--- src/rtl/sha256_pkg.sv ---
// Shared SHA-256 types, constants and small-sigma helpers for the schedule and round engine.
// Pure declarations; no timing, no backpressure.
package sha256_pkg;

    localparam int SHA256_WINDOW = 16;
    localparam int SHA256_ROUNDS = 64;

    typedef logic [31:0] word_t;

    typedef enum logic [1:0] {
        IDLE = 2'd0,
        RUN  = 2'd1,
        DONE = 2'd2
    } sched_state_t;

    function automatic word_t rotr(input word_t x, input int unsigned n);
        return (x >> n) | (x << (32 - n));
    endfunction

    function automatic word_t sigma0_small(input word_t x);
        return rotr(x, 7) ^ rotr(x, 18) ^ (x >> 3);
    endfunction

    function automatic word_t sigma1_small(input word_t x);
        return rotr(x, 17) ^ rotr(x, 19) ^ (x >> 10);
    endfunction

endpackage

--- src/rtl/sha256_sched_word.sv ---
// Next schedule word: sigma1(w14) + w9 + sigma0(w1) + w0, modulo 2^32.
// Purely combinational, zero latency; no backpressure. Kept separate so it can be retimed.
module sha256_sched_word
    import sha256_pkg::*;
(
    input  logic [31:0] w0_i,
    input  logic [31:0] w1_i,
    input  logic [31:0] w9_i,
    input  logic [31:0] w14_i,
    output logic [31:0] new_o
);

    // Carries past bit 31 fall off naturally in the 32-bit sum.
    assign new_o = sigma1_small(w14_i) + w9_i + sigma0_small(w1_i) + w0_i;

endmodule

--- src/rtl/sha256_msg_schedule.sv ---
// Expands a 512-bit padded block into W[0..NUM_WORDS-1] from a 16-word sliding window.
// W[0] valid the cycle after load; one word per advance; advance=0 stalls with outputs held.
// Optional sticky load_err output when SHA256_MSG_SCHED_LOADERR_EN is defined.
module sha256_msg_schedule
    import sha256_pkg::*;
#(
    parameter int NUM_WORDS = 64,
    parameter int WORD_W    = 32
) (
    input  logic              clk,
    input  logic              n_rst,
    input  logic [511:0]      processedMsg,
    input  logic              load,
    input  logic              advance,
    output logic [WORD_W-1:0] w_out,
    output logic [5:0]        w_index,
    output logic              w_valid,
    output logic              busy,
    output logic              done
`ifdef SHA256_MSG_SCHED_LOADERR_EN
    ,
    output logic              load_err
`endif
);

    localparam logic [5:0] LAST_IDX = 6'(NUM_WORDS - 1);

    sched_state_t state_q, state_d;
    word_t        win_q [SHA256_WINDOW];
    word_t        win_d [SHA256_WINDOW];
    logic [5:0]   idx_q, idx_d;
    logic         w_valid_q, w_valid_d;
    logic         busy_q, busy_d;
    logic         done_q, done_d;
    logic         load_err_q, load_err_d;
    word_t        new_w;

    sha256_sched_word u_sched_word (
        .w0_i  (win_q[0]),
        .w1_i  (win_q[1]),
        .w9_i  (win_q[9]),
        .w14_i (win_q[14]),
        .new_o (new_w)
    );

    always_comb begin
        state_d    = state_q;
        win_d      = win_q;
        idx_d      = idx_q;
        load_err_d = load_err_q;

        case (state_q)
            IDLE: begin
                if (load) begin
                    for (int i = 0; i < SHA256_WINDOW; i++) begin
                        win_d[i] = processedMsg[511 - 32*i -: 32];
                    end
                    idx_d   = '0;
                    state_d = RUN;
                end
            end
            RUN: begin
                if (advance) begin
                    if (idx_q == LAST_IDX) begin
                        state_d = DONE;
                    end else begin
                        for (int i = 0; i < SHA256_WINDOW - 1; i++) begin
                            win_d[i] = win_q[i+1];
                        end
                        win_d[SHA256_WINDOW-1] = new_w;
                        idx_d = idx_q + 6'd1;
                    end
                end
            end
            DONE: begin
                state_d = IDLE;
            end
            default: begin
                state_d = IDLE;
            end
        endcase

        // A load outside IDLE flags an error; an accepted load clears it.
        if (load) begin
            load_err_d = (state_q != IDLE);
        end

        w_valid_d = (state_d == RUN);
        busy_d    = (state_d == RUN);
        done_d    = (state_d == DONE);
    end

    always_ff @(posedge clk) begin
        if (!n_rst) begin
            state_q <= IDLE;
            for (int i = 0; i < SHA256_WINDOW; i++) begin
                win_q[i] <= '0;
            end
            idx_q      <= '0;
            w_valid_q  <= 1'b0;
            busy_q     <= 1'b0;
            done_q     <= 1'b0;
            load_err_q <= 1'b0;
        end else begin
            state_q    <= state_d;
            win_q      <= win_d;
            idx_q      <= idx_d;
            w_valid_q  <= w_valid_d;
            busy_q     <= busy_d;
            done_q     <= done_d;
            load_err_q <= load_err_d;
        end
    end

    assign w_out   = win_q[0];
    assign w_index = idx_q;
    assign w_valid = w_valid_q;
    assign busy    = busy_q;
    assign done    = done_q;

`ifdef SHA256_MSG_SCHED_LOADERR_EN
    assign load_err = load_err_q;
`else
    logic unused_load_err;
    assign unused_load_err = load_err_q;
`endif

endmodule

--- config.mk ---
export PLATFORM = asap7
export DESIGN_NAME = sha256_msg_schedule
export DESIGN_NICKNAME = d
export VERILOG_FILES = /design/src/rtl/sha256_pkg.sv /design/src/rtl/sha256_sched_word.sv /design/src/rtl/sha256_msg_schedule.sv
export SDC_FILE = /design/constraint.sdc
export NUM_CORES = 2
export LEC_CHECK = 0
export BUFFER_PORTS_ARGS = -buffer_cell BUFx4_ASAP7_75t_R
export CAP_MARGIN = 20
export CORE_MARGIN = 1
export CORE_UTILIZATION = 60
export CORNER = TC
export CTS_CLUSTER_DIAMETER = 8
export DETAILED_ROUTE_END_ITERATION = 10
export PLACE_DENSITY = 0.86
export SLEW_MARGIN = 20
export SYNTH_ARGS = -nofsm -noshare
export SYNTH_HDL_FRONTEND = slang
export SYNTH_SLANG_ARGS = --single-unit
--- constraint.sdc ---
# times in ps, capacitances in fF
create_clock -name clk -period 1670 [get_ports clk]
set_input_delay 83.5 -clock clk [delete_from_list [all_inputs] [get_ports clk]]
set_output_delay 83.5 -clock clk [all_outputs]
set_load 2 [all_outputs]
# [Word-level counts from Yosys, hierarchy flattened]
# Cells that the tools add are included.
[word_totals] regBits=522 in_bits=516 word_cells=54
[op_classes] addsub=4 eq_ne=7 n_mux=12 bitwise_logic=8 n_reduce_logical=3
[ops] cell="2-to-1 mux 512 bit" n=3
[ops] cell="one-hot mux 512 bit (2 select lines)" n=1
[ops] cell="adder 32 bit" n=3
[ops] cell="XOR 32 bit" n=2
[ops] cell="OR 13 x 32 -> 32 bit" n=1
[ops] cell="OR 14 x 32 -> 32 bit" n=1
[ops] cell="OR 15 x 32 -> 32 bit" n=1
[ops] cell="OR 25 x 32 -> 32 bit" n=1
[ops] cell="XOR 32 x 22 -> 32 bit" n=1
[ops] cell="XOR 32 x 29 -> 32 bit" n=1
[ops] cell="2-to-1 mux 6 bit" n=3
[ops] cell="one-hot mux 6 bit (2 select lines)" n=1
[ops] cell="adder 6 x 1 -> 6 bit, second input constant" n=1
[ops] cell="equality test 6 bit, second input constant" n=1
[ops] cell="2-to-1 mux 2 bit" n=3
[ops] cell="inequality test 2 bit, second input constant" n=3
[ops] cell="equality test 2 x 1 -> 1 bit, second input constant" n=2
[ops] cell="one-hot mux 2 bit (2 select lines)" n=1
[ops] cell="AND reduction 4 bit" n=1
[ops] cell="equality test 2 bit, second input constant" n=1
[ops] cell="logical NOT 2 bit" n=1
[ops] cell="nonzero test 2 bit" n=1

# [Depth between registers and ports, before layout]
[logic_depth] ltp_word=9 mapped_depth=15

# [Cells and area by module]
# From an unflattened synthesis, not the netlist that was laid out.
[hier_totals] cells_unflattened=4183 hier_area_um2=563.575
[modules_own_cells] module="sha256_msg_schedule" n_inst=1 cells_per_inst=3619 area_per_inst_um2=492.323 seq_area_each_um2=151.632
[modules_own_cells] module="sha256_sched_word" n_inst=1 cells_per_inst=564 area_per_inst_um2=71.252 seq_area_each_um2=0.000

# [Worst setup path before layout]
# OpenSTA, ideal clock, no wires.
[synth_timing] kind="flip-flop to flip-flop" start="register win_q[466] (netlist name)" end="register win_q[28] (netlist name)" setup_ps=20.4 arrival_ps=585.6 required_ps=1649.6 slack_ps=1064.0 path_stages_with_launch=13 path_cell_list="DFFHQNx1 -> XNOR2x2 -> XNOR2x2 -> FAx1 -> FAx1 -> XOR2x2 -> AND4x1 -> AND2x2 -> AO211x2 -> AO221x1 -> AO221x1 -> XOR2x2 -> AO221x1"
[synth_via] elab_chain_cells=8 word_cells_on_any_way=9 classes_between="2 x add/sub; 3 x mux; 4 x bitwise"
[synth_rtl] item="from (decl)" line_no="sha256_msg_schedule.sv:29" text="word_t win_q [SHA256_WINDOW];"
[synth_rtl] item="from (signal assigned)" line_no="sha256_msg_schedule.sv:106" text="win_q <= win_d;"
[synth_rtl] item="OR 14 x 32 -> 32 bit or OR 25 x 32 -> 32 bit (tied branches)" line_no="sha256_pkg.sv:17" text="return (x >> n) | (x << (32 - n));"
[synth_rtl] item="XOR 32 bit" line_no="sha256_pkg.sv:21" text="return rotr(x, 7) ^ rotr(x, 18) ^ (x >> 3);"
[synth_rtl] item="XOR 32 x 29 -> 32 bit (*)" line_no="sha256_pkg.sv:21"
[synth_rtl] item="adder 32 bit (*) (2 in series)" line_no="sha256_sched_word.sv:14" text="assign new_o = sigma1_small(w14_i) + w9_i + sigma0_small(w1_i) + w0_i;"
[synth_rtl] item="2-to-1 mux 512 bit (*)" line_no="sha256_msg_schedule.sv:64" text="if (idx_q == LAST_IDX) begin"
[synth_rtl] item="2-to-1 mux 512 bit (*)" line_no="sha256_msg_schedule.sv:63" text="if (advance) begin"
[synth_rtl] item="one-hot mux 512 bit (2 select lines) (*)" line_no="sha256_msg_schedule.sv:52" text="case (state_q)"
# Every way passes the cells marked *; elsewhere a longest branch is shown, timed or not. The select of a mux whose other input is x is not followed.
# A chain may end at the register's enable or synchronous reset.

# [Worst setup path in the final report]
[layout_timing] start="register state_q[0]" end="register win_q[143] (netlist name)"
[layout_via] elab_chain_cells=3 word_cells_on_any_way=8 classes_between="4 x eq/ne; 1 x mux; 3 x reduce/logical"
[layout_rtl] item="from (decl)" line_no="sha256_msg_schedule.sv:28" text="sched_state_t state_q, state_d;"
[layout_rtl] item="from (signal assigned)" line_no="sha256_msg_schedule.sv:105" text="state_q <= state_d;"
[layout_rtl] item="equality test 2 x 1 -> 1 bit or logical NOT 2 bit (tied branches)" line_no="sha256_msg_schedule.sv:52"
[layout_rtl] item="inequality test 2 bit (no line) or nonzero test 2 bit (tied branches)"
[layout_rtl] item="AND reduction 4 bit (no line)"
# Several ways; a longest one is shown, not always the timed one.

==> results.py <==
metrics = {
    "worst_setup_path": {
        "path_common_cell": "BUFx24",
        "critPathLaunchType": "flop",
        "crit_chain": "INVx1, AND2x2, OA211x2, NOR2x2, BUFx10, BUFx24, BUFx24, BUFx6f, AOI211x1",
        "endpoint_kind": "flop",
        "r2r_slack_ps": 780,
        "r2r-start": "state_q[0]",
        "cp-startpoint": "state_q[0]",
        "slowest_stage": "OA211x2",
        "arrival_ps": 976,
        "required_ps": 1756,
        "cp_max_fo": 95,
        "cp_slowest_stage_delay_ps": 108,
        "ff2ff_path_depth": 9,
        "critPathKind": "reg -> reg",
        "reg2reg_to": "win_q[143]",
        "endpoint": "win_q[143]",
    },
    "power_and_ir_drop": {
        "p_per_area_mw_per_mm2": 2970,
        "vdd.ir_drop.worst_uv": 1920,
        "static-leakage-power_nw": 393,
    },
    "final_layout": {
        "finalNonFillerCells": 3718,
        "num_antenna_cells": 0,
        "fillers": 3365,
        "area_delta_synth_final_pct": 13.8,
        "regArea_um2": 152,
        "layout-drive-gt1-share": 0.420,
        "multi_input_area_um2": 261,
        "design_area_um2": 507,
        "nets": 4021,
    },
    "clock_tree": {
        "cts_setup_buffers": 0,
        "clk_latency_ps": 105,
        "cts_buffers": 31,
        "hold_buffers": 0,
        "cts_sinks": 520,
        "clkTransAtPathRegs_ps": 20,
        "cts_resized": 0,
        "root_buffer": "BUFx8",
        "cts_max_level": 1,
        "cts_tree": "done",
        "cts.path.max_buffers": 3,
    },
    "die": {
        "die-area_um2": 855,
        "ioPinCount": 557,
        "start_util": 0.606,
        "core_um2": 735,
        "die-width_um": 29.2,
        "die_y_um": 29.2,
        "rows": 100,
    },
    "global_route": {
        "grt_pass1_wl_mm": 17.2,
        "grt_max_degree": 231,
        "grt_overflow": 0,
        "grt_pass1_vias": 29000,
        "track_usage": 0.159,
    },
    "drt": {
        "m4_length_mm": 1.69,
        "drtIter0Drc": 1298,
        "m2_length_mm": 4.10,
        "wl_m3_mm": 5.52,
        "top_layer": "M6",
        "antenna_left": 0,
        "drt_drc_violations_left": 0,
        "firstDrtPassIters": 6,
        "vias": 32600,
        "wl_mm": 11.9,
        "viasPerCell": 8.76,
        "routedWlPerCell_um": 3.21,
    },
    "place": {
        "place_congestion": 0.679,
        "placedCellCount": 3647,
        "dp_hpwl_mm": 9.05,
        "io_buffers": 556,
        "placed_area_um2": 486,
    },
    "synth": {
        "synthSimpleGateAreaFrac": 0.149,
        "synth_area_um2": 445,
        "seq_area_frac_synth": 0.340,
        "synthDistinctLibCells": 41,
        "synthFlopType": "DFFHQNx1",
        "synth_fa_ha_area_frac": 0.0355,
        "synth_nets": 3722,
        "synth_comb_area_leader": "compound AO/OA/AOI/OAI gates",
        "syn_avg_cell_area_um2": 0.142,
        "synthArstFlopShare": 0,
        "synth_seq_cells": 520,
        "synthCells": 3144,
        "yosys_warnings": 1,
        "synth-compound-area-share": 0.335,
        "synthXorXnorAreaFrac": 0.0659,
    },
    "timing": {
        "worst_pin_slew_ps": 310,
        "finalSetupViolCount": 0,
        "fin_setup_tns_ps": 0,
        "timing.final.max_slew_violations": 0,
        "rsz0062_at_grt": "no",
        "relSlewSlack": 0.0317,
        "fmax_ghz": 1.12,
        "final_hold_viol_count": 0,
        "fin_crit_ps": 890,
        "clock_skew_ps": 12.5,
        "post-route-period-util": 0.533,
        "hold_slack_ps": 13.7,
    },
    "status": {
        "status": "completed",
    },
    "hold_path": {
        "hold_class": "in -> reg",
    },
    "run": {
        "max_cap_violations": 0,
    },
}
## logic make-up (layout without fill, tap and decap cells)
kind of cell,Yosys count,after routing
AO/OA/AOI/OAI,1122,1122
flip-flops,520,520
XOR/XNOR,183,183
buffers and inverters,480,803
adder cells (fa/ha/maj),86,86
AND/OR/NAND/NOR,753,753
## area by class of cell
class,instances,area share
inverter,153,0.0133
multi-input combinational,2144,0.515
clock buffer,45,0.0224
clock inverter,12,0.00621
timing repair buffer,593,0.129
sequential,520,0.299
tap,251,0.0144
## registers in the layout, indices dropped and copies added (netlist names)
name,cells
state_q,1
done,1
win_q,480
w_index,6
w_out,32
## metrics by stage
| stage | utilization | worst slack [ps] | power, mW |
|---|---|---|---|
| after detailed placement | 0.662 | 953 | 1.21 |
| after global placement | 0.662 | 971 | 1.20 |
| after floorplan | - | 1064 | 1.09 |
| final | 0.690 | 780 | 1.51 |
| after CTS | 0.682 | 942 | 1.49 |
| after global routing | 0.690 | 836 | 1.54 |
## where the power goes
group	switching (mW)	internal, mW
Clock	0.143	0.148
Sequential	0.0398	0.427
Combinational	0.379	0.369
## layer usage
layer | GRT usage | vias to the layer above
M4 | 0.0540 | 455
M5 | 0.0469 | 6
M3 | 0.300 | 2769
M6 | 0 | 0
M7 | 0 | -
M2 | 0.381 | 17700
M1 | - | 11600
## synth_stat cells (3+ instances only)
library cell / n / share of area
AO21x1: 157 / 0.031
XOR2x2: 97 / 0.035
AND2x2: 35 / 0.0069
OA31x2: 3 / 0.0015
BUFx2: 299 / 0.049
NOR2x1: 127 / 0.025
XNOR2x2: 85 / 0.031
AOI211x1: 382 / 0.15
AND3x1: 32 / 0.0063
AO221x1: 17 / 0.0056
NAND2x1: 478 / 0.094
INVx1: 153 / 0.015
OA21x2: 32 / 0.0073
OA211x2: 501 / 0.13
OR2x2: 18 / 0.0035
OR3x1: 40 / 0.0079
OAI21x1: 15 / 0.0039
BUFx3: 3 / 0.00059
BUFx6f: 22 / 0.0072
BUFx12f: 3 / 0.0018
AND4x1: 15 / 0.0034
AOI21x1: 3 / 0.00079
FAx1: 62 / 0.028
DFFHQNx1: 520 / 0.34
MAJx2: 24 / 0.0071
## cell usage in the layout (no fill, tap or decap), types with 62 or more instances in the layout
cell      instances
DFFHQNx1        520
XOR2x2           97
INVx1           152
AOI211x1        382
XNOR2x2          85
NAND2x1         477
FAx1             62
AO21x1          157
NOR2x1          127
BUFx4           556
OA211x2         501
## how the worst min path moves through the flow
stage	startpoint	cells after the start	endpoint	slack, ps
2_1_floorplan	win_q[100]	1	win_q[100]	55
3_3_place_gp	win_q[353]	1	win_q[353]	57
3_5_place_dp	win_q[74]	1	win_q[74]	57
4_1_cts	advance	2	done	8
5_1_grt	advance	2	done	7
6_report	advance	2	done	14
## critical path, delay by kind of cell (launching register included)
family	cells	cell delay, ps
AO/OA/AOI/OAI	2	172
buffers and inverters	5	271
flip-flops	1	61
AND/OR/NAND/NOR	2	161
Power figures use the tool's default switching activity.
